<file path="src/rtl/zsync_pkg.sv">
// Shared encodings for the memory-cycle phase generator and the clock-stall arbiter.
// Pure declarations; no logic, no latency.
package zsync_pkg;

    typedef enum logic [1:0] {
        ST_IDLE  = 2'd0,
        ST_PEND  = 2'd1,
        ST_STALL = 2'd2,
        ST_REL   = 2'd3
    } zst_state_t;

    localparam logic [1:0] CBEG      = 2'd0;
    localparam logic [1:0] POST_CBEG = 2'd1;
    localparam logic [1:0] PRE_CEND  = 2'd2;
    localparam logic [1:0] CEND      = 2'd3;

    // Owner index covers up to 8 requesters; cycle count covers TMO up to 255.
    localparam int OWN_W = 3;
    localparam int CNT_W = 8;

    function automatic logic [3:0] phase_dec(input logic [1:0] ph);
        return 4'b0001 << ph;
    endfunction

endpackage

</file>
<file path="src/rtl/zstall_prio.sv">
// Lowest-index-first priority encoder over the unmasked stall requests.
// Purely combinational, zero latency; no flow control.
module zstall_prio
    import zsync_pkg::*;
#(
    parameter int NREQ = 4
) (
    input  logic [NREQ-1:0]  i_req,
    output logic             o_any,
    output logic [OWN_W-1:0] o_idx
);

    always_comb begin
        o_any = |i_req;
        o_idx = '0;
        for (int i = NREQ - 1; i >= 0; i--) begin
            if (i_req[i]) begin
                o_idx = OWN_W'(i);
            end
        end
    end

endmodule

</file>
<file path="src/rtl/zstall_sync.sv">
// fclk-domain memory-cycle phase strobes plus a stall arbiter that moves zclk_stall only on cycle boundaries.
// Strobes are registered one edge after the counter; requesters hold their req level until served.
module zstall_sync #(
    parameter int NREQ = 4,
    parameter int TMO  = 255
) (
    input  logic            fclk,
    input  logic            rst_n,
    input  logic [NREQ-1:0] stall_req,
    output logic [NREQ-1:0] stall_gnt,
    input  logic            clr_tmo,
    output logic            cbeg,
    output logic            post_cbeg,
    output logic            pre_cend,
    output logic            cend,
    output logic            zclk_stall,
    output logic            stall_tmo
);
    import zsync_pkg::*;

    logic [1:0]       r_phase;
    logic [3:0]       r_strb;
    zst_state_t       r_state;
    zst_state_t       w_state_nxt;
    logic [OWN_W-1:0] r_owner;
    logic [CNT_W-1:0] r_cnt;
    logic [NREQ-1:0]  r_mask;
    logic             r_tmo;

    logic             w_cend_edge;
    logic             w_any;
    logic             w_own_req;
    logic             w_tmo_hit;
    logic [OWN_W-1:0] w_prio_idx;
    logic [NREQ-1:0]  w_own_1h;
    logic [NREQ-1:0]  w_req_avail;

    assign w_req_avail = stall_req & ~r_mask;

    zstall_prio #(
        .NREQ (NREQ)
    ) u_prio (
        .i_req (w_req_avail),
        .o_any (w_any),
        .o_idx (w_prio_idx)
    );

    always_ff @(posedge fclk or negedge rst_n) begin
        if (!rst_n) begin
            r_phase <= CBEG;
            r_strb  <= '0;
        end else begin
            r_phase <= r_phase + 2'd1;
            r_strb  <= phase_dec(r_phase);
        end
    end

    assign cbeg      = r_strb[CBEG];
    assign post_cbeg = r_strb[POST_CBEG];
    assign pre_cend  = r_strb[PRE_CEND];
    assign cend      = r_strb[CEND];

    // Boundary edge: the one that raises cend, so stall changes line up with the cycle seam.
    assign w_cend_edge = (r_phase == CEND);

    always_comb begin
        w_own_1h = '0;
        for (int i = 0; i < NREQ; i++) begin
            w_own_1h[i] = (r_owner == OWN_W'(i));
        end
    end

    assign w_own_req = |(stall_req & w_own_1h);

    always_ff @(posedge fclk or negedge rst_n) begin
        if (!rst_n) begin
            r_state <= ST_IDLE;
            r_owner <= '0;
            r_cnt   <= '0;
            r_mask  <= '0;
            r_tmo   <= 1'b0;
        end else begin
            r_state <= w_state_nxt;
            if (r_state == ST_IDLE && w_any) begin
                r_owner <= w_prio_idx;
            end
            if (r_state != ST_STALL) begin
                r_cnt <= '0;
            end else if (w_cend_edge) begin
                r_cnt <= r_cnt + CNT_W'(1);
            end
            r_mask <= (r_mask & stall_req) | (w_tmo_hit ? w_own_1h : '0);
            r_tmo  <= w_tmo_hit | (r_tmo & ~clr_tmo);
        end
    end

    always_comb begin
        w_state_nxt = r_state;
        w_tmo_hit   = 1'b0;
        case (r_state)
            ST_IDLE: begin
                // A request already present on the boundary edge is granted at once.
                if (w_any) begin
                    w_state_nxt = w_cend_edge ? ST_STALL : ST_PEND;
                end
            end
            ST_PEND: begin
                if (!w_own_req) begin
                    w_state_nxt = ST_IDLE;
                end else if (w_cend_edge) begin
                    w_state_nxt = ST_STALL;
                end
            end
            ST_STALL: begin
                if (w_cend_edge) begin
                    if (!w_own_req) begin
                        w_state_nxt = ST_REL;
                    end else if (r_cnt == CNT_W'(TMO - 1)) begin
                        w_state_nxt = ST_REL;
                        w_tmo_hit   = 1'b1;
                    end
                end
            end
            ST_REL: begin
                if (w_cend_edge) begin
                    w_state_nxt = ST_IDLE;
                end
            end
            default: w_state_nxt = ST_IDLE;
        endcase
    end

    always_comb begin
        zclk_stall = (r_state == ST_STALL) || (r_state == ST_REL);
        stall_gnt  = (r_state == ST_STALL) ? w_own_1h : '0;
    end

    assign stall_tmo = r_tmo;

endmodule

</file>
<file path="config.mk">
export PLATFORM = ihp-sg13g2
export DESIGN_NAME = zstall_sync
export DESIGN_NICKNAME = d
export VERILOG_FILES = /design/src/rtl/zsync_pkg.sv /design/src/rtl/zstall_prio.sv /design/src/rtl/zstall_sync.sv
export SDC_FILE = /design/constraint.sdc
export NUM_CORES = 1
export LEC_CHECK = 0
export ABC_AREA = 1
export BUFFER_PORTS_ARGS = -buffer_cell sg13g2_buf_1
export CAP_MARGIN = 20
export CORE_ASPECT_RATIO = 1.1
export CORE_MARGIN = 17
export CORE_UTILIZATION = 25
export CTS_CLUSTER_DIAMETER = 150
export DETAILED_ROUTE_END_ITERATION = 10
export PLACE_DENSITY = 0.52
export SLEW_MARGIN = 40
export SYNTH_ARGS = -nofsm -noshare
export SYNTH_HDL_FRONTEND = slang
export SYNTH_SLANG_ARGS = --single-unit
</file>
<file path="constraint.sdc">
create_clock -name fclk -period 2.25 [get_ports fclk]
set_clock_uncertainty 0.2 [all_clocks]
set_input_delay 0.225 -clock fclk [delete_from_list [all_inputs] [get_ports fclk]]
set_output_delay 0.225 -clock fclk [all_outputs]
set_load 0.02 [all_outputs]
</file>
=== Word level (Yosys, flattened, before mapping) ===
Cells that the tools add are included.

* Bits in registers: 24
* Bits in latches: 0
* Bits in writable memories: 0
* Bits in read-only memories: 0
* Input bits: 7
* Output and inout port bits: 10
* Logic and storage cells: 61
* Memories: 0

* Add/sub/neg operators: 2
* $mul: 0
* Divide/modulo/power cells: 0
* Order comparisons: 0
* Eq/ne operators: 14
* Shift operators: 1
* Muxes and demuxes: 21
* Bitwise operators: 8
* Reductions and logical operators: 8

{| class="wikitable"
|+ Operators with widths
! operator !! number
|-
| $mux 2 || 12
|-
| $mux 8 || 2
|-
| $and 4x4->4 || 3
|-
| $add 8x1->8 const B || 1
|-
| $eq 8x8->1 const B || 1
|-
| $mux 4 || 2
|-
| $ne 2x2->1 const B || 4
|-
| $pmux 2 s4 || 1
|-
| $reduce_or 4->1 || 2
|-
| $eq 2x2->1 const B || 3
|-
| $eq 3x2->1 const B || 2
|-
| $ne 3x3->1 const B || 2
|-
| $reduce_and 5->1 || 1
|-
| $mux 1 || 4
|-
| $not 4->4 || 1
|-
| $or 4x4->4 || 1
|-
| $shl 1x2->4 const A || 1
|-
| $eq 3x1->1 const B || 1
|-
| $logic_not 3->1 || 1
|-
| $add 2x1->2 const B || 1
|-
| $eq 2x1->1 const B || 1
|-
| $logic_not 2->1 || 1
|-
| $reduce_bool 2->1 || 1
|-
| $and 1x1->1 || 1
|-
| other kinds (4) || 4
|}

=== Depth between registers and ports, before layout ===
Gate-level depths: netlist of run 1.

* Word-level depth: 8
* Depth in mapped cells: 11
* Mapped depth without buffers: 11

=== Modules after synthesis ===
Synthesis of run 1 repeated with hierarchy kept, for this count alone.

* Cell total of the unflattened synthesis: 149
* Area total of the unflattened synthesis: 2,170.0 um^2

{| class="wikitable"
|+ By module, submodules not included
! module !! instances !! cells an instance !! area each (um^2) !! seq. area each (um^2)
|-
| zstall_sync || 1 || 140 || 2,095.6 || 1,175.7
|-
| zstall_prio || 1 || 9 || 74.4 || 0.0
|}

=== Worst setup path after synthesis of run 1 ===
OpenSTA, ideal clock, no wires.

* Path type: register to register
* Start: register r_state[1]
* End: register r_state[1]
* Setup time: 0.118 ns
* Arrival: 0.825 ns
* Data required time: 1.932 ns
* Path slack: 1.107 ns
* Stages on the path, launching flop included: 9
* Path buffers: 0
* Clock period less this slack: 1.143 ns
* Path through: dfrbpq_1 -> inv_1 -> nor2_2 -> inv_2 -> nor3_1 -> nor2b_1 -> nand2_1 -> nand2_1 -> nand2_1

* Cells in the longest elaborated chain, start to end: 3
* Elaborated cells on any way between the ends: 11
* Classes of those cells: eq/ne (8); mux (1); reduce/logical (2)

{| class="wikitable"
|+ Ends and longest elaborated chain
! item !! RTL line !! RTL
|-
| start, declared || zstall_sync.sv:23 || <nowiki>zst_state_t r_state;</nowiki>
|-
| start signal, assigned || zstall_sync.sv:83 || <nowiki>r_state <= w_state_nxt;</nowiki>
|-
| $eq 2x2->1 (tied with other cells) || zstall_sync.sv:100 || <nowiki>case (r_state)</nowiki>
|-
| $ne 3x3->1 (no line) / $ne 2x2->1 (equally long branches) || - ||
|-
| $reduce_and 5->1 (no line) || - ||
|}

Parallel ways exist; a longest one is shown, timed or not.
A chain may end at the register's enable or synchronous reset.

=== Worst setup path after layout of run 1 ===
* Start: register r_state[1]
* End: output port stall_gnt[1]

* Cells in the longest elaborated chain, start to end: 2

{| class="wikitable"
|+ Ends and longest elaborated chain
! item !! RTL line !! RTL
|-
| $eq 2x2->1 || zstall_sync.sv:135 || <nowiki>stall_gnt = (r_state == ST_STALL) ? w_own_1h : '0;</nowiki>
|-
| $mux 4 || zstall_sync.sv:135 ||
|-
| end, declared || zstall_sync.sv:10 || <nowiki>output logic [NREQ-1:0] stall_gnt,</nowiki>
|}

Every way passes these cells.

==> impl_metrics.py, run 1 <==
metrics = {
    "run_status": {
        "status": "complete, no violations",
    },
    "sta": {
        "drv_slew": 0,
        "tightest_slew_ns": 0.384,
        "timing.final.crit_period_ns": 1.50,
        "fin_ws_ns": 0.750,
        "setup-violations-final": 0,
        "fin_tns_setup_ns": 0,
        "period_share_pct": 66.7,
        "drv_fanout": 0,
        "fmax_mhz": 667,
        "rsz0062_at_grt": "false",
        "slew-limit-headroom_pct": 84.7,
        "finalHoldViolations": 0,
    },
    "layout": {
        "fin_nets": 177,
        "final-seq-area_um2": 1130,
        "area_growth_pct": 11.5,
        "multi_input_area_um2": 807,
        "fillers": 557,
        "drive_gt1_share_pct": 9.47,
        "insertedDiodeCount": 0,
        "final_cells": 169,
    },
    "power_and_ir_drop": {
        "ir_worst_vdd_uv": 4570,
        "fin_total_pwr_mw": 1.06,
        "power_leakage_nw": 347,
        "power_per_cell_area_nw_per_um2": 460,
    },
    "job": {
        "drv_cap": 0,
    },
    "clock_network": {
        "clk_path_buf_depth": 2,
        "cts-root-buf": "buf_4",
        "clk_latency_ns": 0.20,
        "htree_levels": 2,
        "cts_buffers": 5,
        "cts_tree": "done",
        "postCtsSetupRepairBufs": 0,
        "clk_pin_slew_ns": 0.05,
        "cts_sinks": 23,
    },
    "worst_setup_path": {
        "cp.arrival_ns": 1.08,
        "reg2reg_slack_ns": 0.83,
        "end_kind": "primary output",
        "reg2reg_to": "r_mask[3]$_DFF_PN0_",
        "ff2ff_path_depth": 6,
        "rr_startpoint": "r_owner[1]$_DFFE_PN0P_",
        "crit_path_max_fanout": 8,
        "crit_start": "r_state[1]$_DFFE_PN0P_",
        "worst_ep_required_time_ns": 1.82,
        "worstSetupStartpointType": "flip-flop",
        "crit_type": "reg2out",
    },
    "drt": {
        "postRouteAntennaNets": 0,
        "drt_iter0_markers": 37,
        "dr.pass1.iters": 4,
        "num_vias": 932,
        "drc": 0,
        "viasPerCell": 5.51,
        "drt-total-wl_um": 3490,
        "wl_per_cell_um": 20.7,
    },
    "hold_path": {
        "hold_end": "r_mask[3]$_DFF_PN0_",
        "hold_start": "stall_req[3]",
        "holdPathStages": 3,
        "hp-class": "in2reg",
    },
    "synthesis": {
        "synthFlopType": "dfrbpq_1",
        "synth_commonest_cells": "nand2_1 (26), dfrbpq_1 (23), nor2_1 (21)",
        "synth_area_leader_cell": "dfrbpq_1",
        "yosys.cell_count.top_type": "nand2_1",
        "synth_top_area_share_pct": 54.3,
        "ys_warn_count": 1,
        "synth_seq_cells": 23,
        "syn-num-nets": 149,
        "yosysSeqAreaShare_pct": 54.3,
        "synthTopCellsByArea": "dfrbpq_1 (54%), nand2_1 (9.1%), nor2_1 (7.3%)",
        "synth_cell_types": 18,
        "synthCells": 142,
        "syn_area_um2": 2070,
        "syn_area_per_cell_um2": 14.6,
    },
    "die": {
        "tap_cells": 0,
        "rows": 24,
        "die_w_um": 121,
        "core_region_area_um2": 7840,
        "ios": 17,
        "die_y_um": 130,
        "initial_core_util_pct": 26.5,
        "die_area_um2": 15700,
    },
    "global_routing": {
        "grt_pass1_wl_um": 5750,
        "overflow": 0,
        "grt_antenna_before_repair": 0,
        "grt_usage_pct": 3.42,
        "grt_max_degree": 9,
        "grt_pass1_vias": 962,
    },
    "place": {
        "io_buffers": 16,
        "dp.cells": 162,
        "place_congestion": 0.467,
        "post-place-ws_ns": 0.825,
        "place_hpwl_um": 2720,
    },
}
-- metrics by stage --
step	hold WS [ns]	utilization (%)	area, µm²
after floorplan	0.0618	-	2070
after global placement	0.0853	28.3	2220
after detailed placement	0.0811	28.3	2220
after CTS	0.0160	29.5	2310
after global routing	0.0333	29.5	2310
final	0.0185	29.5	2310
-- worst max path at each step --
stage / slack [ns] / end / cells past startpoint
after floorplan: 1.11 / r_state[1]$_DFFE_PN0P_ / 8
final: 0.75 / stall_gnt[1] / 6
after global placement: 0.83 / r_mask[3]$_DFF_PN0_ / 7
after detailed placement: 0.82 / r_mask[3]$_DFF_PN0_ / 7
after global routing: 0.62 / stall_gnt[1] / 6
after CTS: 0.73 / stall_gnt[1] / 6
-- cell usage in the layout (no fill, tap or decap) --
cell type,count
nand4_1,1
nand2b_1,1
or2_1,2
inv_1,20
nor2_2,3
nor3_1,7
nand2_2,4
buf_4,5
a21oi_1,8
nor2_1,21
nor2b_1,4
dfrbpq_1,23
inv_2,2
nand3_1,6
o21ai_1,10
inv_4,2
a22oi_1,2
buf_1,20
nand3b_1,1
dlygate4sd3_1,1
nand2_1,26
-- what timing repair did --
| item | 4_1_cts | 5_1_grt |
|---|---|---|
| hold buffers | 1 | 0 |
| endpoints found under the hold margin | 1 | 0 |
| gates resized for setup | 0 | 0 |
| endpoints found under the setup margin | 0 | 0 |
-- routing by layer --
layer | wire [µm] | vias up | GRT usage, %
Metal2 | 2050 | 404 | 9.03
Metal1 | - | 524 | -
Metal5 | 0 | - | 0
Metal4 | 15 | 0 | 0
Metal3 | 1420 | 4 | 5.14
-- sequential cells by signal (all words and copies together) (netlist names) --
register / flops
r_cnt: 8
r_mask: 4
r_strb: 4
r_owner: 2
r_phase: 2
r_state: 2
stall_tmo: 1
-- area by class of cell --
class | count | share of cell area [%]
Clock inverter | 1 | 0.235
Multi-Input combinational cell | 96 | 34.9
Clock buffer | 5 | 3.14
Sequential cell | 23 | 48.7
Inverter | 23 | 6.04
Timing Repair Buffer | 21 | 6.98
-- where the power goes --
group | internal [mW] | total, mW | switching (mW)
Sequential | 0.605 | 0.645 | 0.0405
Clock | 0.0834 | 0.175 | 0.0918
Combinational | 0.0830 | 0.243 | 0.159
Total | 0.771 | 1.06 | 0.292
-- worst max-delay path, cell delays in order, from the launching register on --
cell and delay [ns]:
dfrbpq_1 0.23, inv_1 0.08, nor2_2 0.14, inv_2 0.06, buf_1 0.15, nor2_1 0.09
buf_1 0.14
-- kinds of logic (layout without fill, tap and decap cells) --
group / Yosys count / after routing / share of synthesized area [%]
compound gates: 20 / 20 / 8.92
flops: 23 / 23 / 54.3
buf+inv: 23 / 50 / 6.74
simple gates: 76 / 76 / 30.0
Power figures use the tool's default switching activity.
==> inputs of run 2 (changes only) <==
==> constraint.sdc (replaced) <==
create_clock -name fclk -period 1.5 [get_ports fclk]
set_clock_uncertainty 0.2 [all_clocks]
set_input_delay 0.15 -clock fclk [delete_from_list [all_inputs] [get_ports fclk]]
set_output_delay 0.15 -clock fclk [all_outputs]
set_load 0.02 [all_outputs]
==> run 2 against run 1 <==
Effect of this change:
- utilization grew 1.2 points
- critical path type is now in2reg
- worst hold slack gained 0.075 ns
- worst setup slack lost 0.59 ns
- first-iteration DRC count grew 43%
- critical path depth grew 4
- highest routed layer unchanged
- sequential share of layout area shrank 1.9 points
- clock power grew 50%
- sequential cell count is the same
- sequential power grew 50%
- die area is the same
==> impl_metrics.py, run 2 (synthesis results as in run 1) <==
metrics = {
    "worst_setup_path": {
        "max_stage_delay_ns": 0.34,
        "crit_type": "in2reg",
        "cp_slowest_cell": "dlygate4sd3_1",
        "worstSetupStartpointType": "primary input",
        "worst_ep_required_time_ns": 1.38,
        "crit_path_max_fanout": 3,
        "path_cells": "dlygate4sd3_1 -> buf_1 -> inv_1 -> nor2_1 -> a21oi_1 -> nand3_1 -> nor2b_1 -> nand2_1 -> nand2_1 -> nand2_1",
        "cpMostUsedCell": "nand2_1",
        "cp.arrival_ns": 1.23,
        "end_kind": "flip-flop",
    },
    "clock_network": {
        "cts_sinks": 23,
        "cts-root-buf": "buf_4",
        "cts_tree": "done",
        "clk_pin_slew_ns": 0.05,
        "cts.repair.resized": 0,
        "cts_buffers": 5,
        "clk_path_buf_depth": 2,
        "htree_levels": 2,
        "clk_latency_ns": 0.19,
    },
    "drt": {
        "postRouteAntennaNets": 0,
        "drc": 0,
        "wl_per_cell_um": 20.5,
        "drt-total-wl_um": 3610,
        "viasPerCell": 5.32,
        "dr.pass1.iters": 4,
        "drt_iter0_markers": 53,
        "num_vias": 936,
    },
    "die": {
        "die_y_um": 130,
        "die_area_um2": 15700,
        "ios": 17,
        "die_w_um": 121,
        "initial_core_util_pct": 26.5,
        "rows": 24,
        "tap_cells": 0,
        "core_region_area_um2": 7840,
    },
    "global_routing": {
        "grt_antenna_before_repair": 0,
        "grt_pass1_vias": 995,
        "grt_max_degree": 9,
        "grt_pass1_wl_um": 5820,
        "overflow": 0,
        "grt_usage_pct": 3.48,
    },
    "sta": {
        "finalHoldViolations": 0,
        "fmax_mhz": 746,
        "fin_ws_ns": 0.159,
        "tightest_slew_ns": 0.215,
        "drv_slew": 0,
        "period_share_pct": 89.4,
        "fin_tns_setup_ns": 0,
        "timing.final.crit_period_ns": 1.34,
        "slew-limit-headroom_pct": 91.4,
        "drv_fanout": 0,
        "rsz0062_at_grt": "false",
        "setup-violations-final": 0,
        "whs_ns": 0.0936,
    },
    "place": {
        "dp.cells": 163,
        "place_hpwl_um": 2760,
        "dpl_cell_area_um2": 2230,
        "place_congestion": 0.469,
        "post-place-ws_ns": 0.204,
        "io_buffers": 16,
    },
    "power_and_ir_drop": {
        "power_leakage_nw": 342,
        "fin_total_pwr_mw": 1.60,
        "ir_worst_vdd_uv": 3310,
        "power_per_cell_area_nw_per_um2": 664,
    },
    "job": {
        "drv_cap": 0,
    },
    "layout": {
        "fin_nets": 184,
        "fin_util_pct": 30.7,
        "top_regs": "r_cnt (8), r_mask (4), r_strb (4)",
        "layout_common_cells": "nand2_1 (26), dfrbpq_1 (23), nor2_1 (21), buf_1 (21), inv_1 (20)",
        "postLayoutCellArea_um2": 2410,
        "drive_gt1_share_pct": 10.2,
        "insertedDiodeCount": 0,
        "final_cells": 176,
        "top_register": "r_cnt",
        "largest_register_ffs": 8,
        "area_growth_pct": 16.2,
        "layout_commonest_cell": "nand2_1",
    },
    "hold_path": {
        "hp-class": "reg2reg",
    },
    "run_status": {
        "status": "complete, no violations",
    },
}
==> run 2: changes by cell type in the layout (fill, tap and decap cells not counted), sizes merged <==
| cell | change |
|---|---|
| dlygate4sd3 | +4 |
| buf | +3 |
==> run 2: timing repair <==
| action | 4_1_cts | 5_1_grt |
|---|---|---|
| endpoints found under the setup margin | 0 | 4 |
| hold buffers | 5 | 0 |
| endpoints found under the hold margin | 5 | 0 |
| setup buffers | 0 | 2 |
==> run 2: final timing paths <==
check                                       startpoint                     end  slack, ns  cells past startpoint
worst max-delay path                      stall_req[3]  r_state[0]$_DFFE_PN0P_       0.16                     10
worst min-delay path              r_phase[1]$_DFF_PN0_     r_strb[0]$_DFF_PN0_       0.09                      1
worst max register to register  r_owner[0]$_DFFE_PN0P_  r_state[1]$_DFFE_PN0P_       0.29                     10
worst min register to register    r_phase[1]$_DFF_PN0_     r_strb[0]$_DFF_PN0_       0.09                      1
max in group asynchronous                        rst_n     r_mask[0]$_DFF_PN0_       0.74                      2
min in group asynchronous                        rst_n    r_cnt[3]$_DFFE_PN0P_       0.10                      1
==> run 2: worst max-delay path, delay by kind of cell <==
| family | cells | cell delay (ns) |
|---|---|---|
| buffers and inverters | 3 | 0.49 |
| and+or+nand+nor | 6 | 0.49 |
| AOI/OAI and AO/OA | 1 | 0.09 |
==> run 2: cell type report <==
| class | count | area (µm²) |
|---|---|---|
| clock buffers | 5 | 72.6 |
| flip-flops and latches | 23 | 1130 |
| clock inverters | 1 | 5.44 |
| fillers | 552 | 5430 |
| multi-input cells | 96 | 807 |
| repair buffers | 28 | 258 |
| inverters | 23 | 140 |
==> run 2: layer usage <==
layer | part of all wire, % | global-route usage [%] | wire length [µm]
Metal3 | 43 | 5.63 | 1550
Metal4 | 0.17 | 0 | 6
Metal2 | 57 | 8.64 | 2050
Metal5 | 0 | 0 | 0
==> run 2: power by group <==
group / internal [mW] / switching [mW]
logic: 0.130 / 0.241
clock network: 0.125 / 0.136
registers: 0.908 / 0.0598
==> inputs of run 3 (changes only) <==
--- a/config.mk
+++ b/config.mk
@@ -5,7 +5,6 @@
 export SDC_FILE = /design/constraint.sdc
 export NUM_CORES = 1
 export LEC_CHECK = 0
-export ABC_AREA = 1
 export BUFFER_PORTS_ARGS = -buffer_cell sg13g2_buf_1
 export CAP_MARGIN = 20
 export CORE_ASPECT_RATIO = 1.1
@@ -13,7 +12,7 @@
 export CORE_UTILIZATION = 25
 export CTS_CLUSTER_DIAMETER = 150
 export DETAILED_ROUTE_END_ITERATION = 10
-export PLACE_DENSITY = 0.52
+export PLACE_DENSITY = 0.53
 export SLEW_MARGIN = 40
 export SYNTH_ARGS = -nofsm -noshare
 export SYNTH_HDL_FRONTEND = slang
==> run 3 against run 2 <==
Effect of this change:
- first-iteration DRC count decreased by 40%
- area after synthesis fell by 4.5%
- non-clock buffer count decreased by 3
- count of clock-buffer cells in the layout did not move
- die area down 3.3%
- wire length shrank 11%
- critical endpoint is now stall_gnt[3]
==> impl_metrics.py, run 3 <==
metrics = {
    "drt": {
        "postRouteAntennaNets": 0,
        "drc": 0,
        "drt_iter0_markers": 32,
        "viasPerCell": 5.86,
        "dr.pass1.iters": 4,
        "num_vias": 850,
        "wl_per_cell_um": 22.1,
        "drt-total-wl_um": 3210,
    },
    "run_status": {
        "status": "complete, no violations",
    },
    "place": {
        "dpl_cell_area_um2": 2120,
        "io_buffers": 16,
        "place_hpwl_um": 2570,
        "place_congestion": 0.503,
    },
    "synthesis": {
        "synth_seq_cells": 23,
        "synth_area_leader_cell": "dfrbpq_1",
        "synthMuxAreaShare_pct": 1.92,
        "synth_commonest_cells": "dfrbpq_1 (23), inv_1 (16), nor2_1 (13)",
        "synthTopCellsByArea": "dfrbpq_1 (57%), nor2_1 (4.8%), inv_1 (4.4%)",
        "synth_top_area_share_pct": 56.9,
        "synth_cell_types": 22,
        "synth_compound_area_share_pct": 5.68,
        "syn_area_um2": 1980,
        "synth_comb_area_leader": "simple AND/OR/NAND/NOR gates",
        "syn_area_per_cell_um2": 17.2,
        "synthCells": 115,
        "synthFlopType": "dfrbpq_1",
        "ys_warn_count": 1,
        "yosys.cell_count.top_type": "dfrbpq_1",
        "synth_xor_area_share_pct": 5.87,
        "yosys.area_share.simple_pct": 24.8,
        "syn-num-nets": 122,
        "yosysSeqAreaShare_pct": 56.9,
    },
    "worst_setup_path": {
        "path_buf_inv": 2,
        "worst-path-stages": 4,
        "path_cells": "nand2b_2 -> buf_1 -> nor3_1 -> buf_1",
        "max_stage_delay_ns": 0.22,
        "cpMostUsedCell": "buf_1",
        "ff2ff_path_depth": 4,
        "worstSetupStartpointType": "flip-flop",
        "crit_family": "buffers and inverters",
        "end_kind": "primary output",
        "cp_slowest_cell": "dfrbpq_1",
        "rr_startpoint": "r_state[0]$_DFFE_PN0P_",
        "cp.arrival_ns": 1.01,
        "reg2reg_slack_ns": 0.26,
        "worst_ep_required_time_ns": 1.15,
        "crit_type": "reg2out",
        "reg2reg_to": "r_mask[0]$_DFF_PN0_",
        "crit_path_end": "stall_gnt[3]",
        "crit_start": "r_state[0]$_DFFE_PN0P_",
        "crit_path_max_fanout": 8,
    },
    "sta": {
        "period_share_pct": 90.8,
        "whs_ns": 0.0420,
        "rsz0062_at_grt": "false",
        "slew-limit-headroom_pct": 88.5,
        "fin_tns_setup_ns": 0,
        "setup-violations-final": 0,
        "timing.final.crit_period_ns": 1.36,
        "drv_fanout": 0,
        "tightest_slew_ns": 0.287,
        "finalHoldViolations": 0,
        "fmax_mhz": 734,
        "drv_slew": 0,
    },
    "power_and_ir_drop": {
        "p_comb_share_pct": 18.6,
        "power_frac_clock_pct": 16.8,
        "ir_worst_vdd_uv": 2070,
        "intPower_mw": 1.15,
        "p_sw_share_pct": 23.5,
        "power_per_cell_area_nw_per_um2": 660,
        "power_leakage_nw": 342,
        "power_frac_seq_pct": 64.7,
        "p_sw_mw": 0.353,
        "fin_total_pwr_mw": 1.50,
    },
    "global_routing": {
        "grt_pass1_wl_um": 5530,
        "grt_antenna_before_repair": 0,
        "grt_usage_pct": 3.29,
        "grt_pass1_vias": 932,
        "grt_max_degree": 9,
        "overflow": 0,
    },
    "clock_network": {
        "cts_buffers": 5,
        "postCtsSetupRepairBufs": 0,
        "clk_pin_slew_ns": 0.04,
        "htree_levels": 2,
        "cts-root-buf": "buf_4",
        "clk_path_buf_depth": 2,
        "cts_sinks": 23,
        "cts_tree": "done",
        "clk_latency_ns": 0.19,
    },
    "layout": {
        "top_register": "r_cnt",
        "layout_common_cells": "dfrbpq_1 (23), buf_1 (20), inv_1 (17), nor2_1 (13)",
        "largest_register_ffs": 8,
        "layout_commonest_cell": "dfrbpq_1",
        "insertedDiodeCount": 0,
        "postLayoutCellArea_um2": 2280,
        "drive_gt1_share_pct": 6.21,
        "area_growth_pct": 15.0,
        "top_regs": "r_cnt (8), r_mask (4), r_strb (4)",
        "fin_nets": 153,
    },
    "hold_path": {
        "hp-class": "in2async",
    },
    "die": {
        "core_region_area_um2": 7660,
        "tap_cells": 0,
        "die_y_um": 127,
        "die_area_um2": 15100,
        "ios": 17,
        "initial_core_util_pct": 25.8,
        "rows": 24,
        "die_w_um": 119,
    },
    "job": {
        "drv_cap": 0,
    },
}
==> run 3: changes by cell type in the layout (fill, tap and decap cells not counted), moves of 2 or more <==
cell,change
a21oi_1,-2
inv_1,-3
inv_2,-2
inv_4,-2
nand2_1,-20
nand2_2,-3
nand2b_1,+4
nand4_1,+7
nor2_1,-8
nor2_2,-2
nor2b_1,-2
o21ai_1,-6
xnor2_1,+5
xor2_1,+3
==> run 3: routing by layer <==
layer / part of all wire, % / GRT usage [%] / wire length [µm]
Metal5: 0.062 / 0 / 2
Metal4: 1.8 / 0.159 / 58
Metal3: 45 / 5.46 / 1440
Metal2: 53 / 7.87 / 1710
==> run 3: final cells by class <==
class / count / area [µm²]
clock inverter: 1 / 5.44
fill: 522 / 5390
timing repair buffer: 25 / 227
inverter: 16 / 87.1
multi-input combinational: 75 / 758
sequential: 23 / 1130
clock buffer: 5 / 72.6
==> run 3: cell families after synthesis <==
| family | after synthesis |
|---|---|
| compound gates | 12 |
| xor+xnor | 8 |
| buf+inv | 17 |
| flops | 23 |
| mux | 1 |
| simple gates | 54 |
==> run 3: repair_timing <==
item,4_1_cts,5_1_grt
hold buffers,5,0
hold endpoints to repair,5,0
gates resized for setup,0,0
==> run 3: through the flow <==
step	setup slack, ns	util, %	cells
3_5_place_dp	0.254	27.6	134
6_report	0.138	29.7	145
2_1_floorplan	0.410	-	115
3_3_place_gp	0.282	27.6	134
5_1_grt	0.0178	29.7	145
4_1_cts	0.108	29.7	145
==> run 3: worst min path at each step <==
| stage | start | endpoint | cells past startpoint |
|---|---|---|---|
| 3_5_place_dp | r_mask[3]$_DFF_PN0_ | r_mask[3]$_DFF_PN0_ | 2 |
| 4_1_cts | rst_n | r_strb[1]$_DFF_PN0_ | 1 |
| 5_1_grt | rst_n | r_strb[1]$_DFF_PN0_ | 1 |
| 3_3_place_gp | r_mask[1]$_DFF_PN0_ | r_mask[1]$_DFF_PN0_ | 2 |
| 2_1_floorplan | clr_tmo | stall_tmo$_DFF_PN0_ | 1 |
| 6_report | rst_n | r_strb[1]$_DFF_PN0_ | 1 |
==> run 3: power groups by stage <==
stage	sequential, mW	clock [mW]	combinational [mW]
floorplan	0.973	0	0.191
global placement	0.980	0	0.269
detailed placement	0.982	0	0.276
CTS	0.971	0.262	0.285
global route	0.979	0.288	0.320
finish	0.972	0.252	0.279
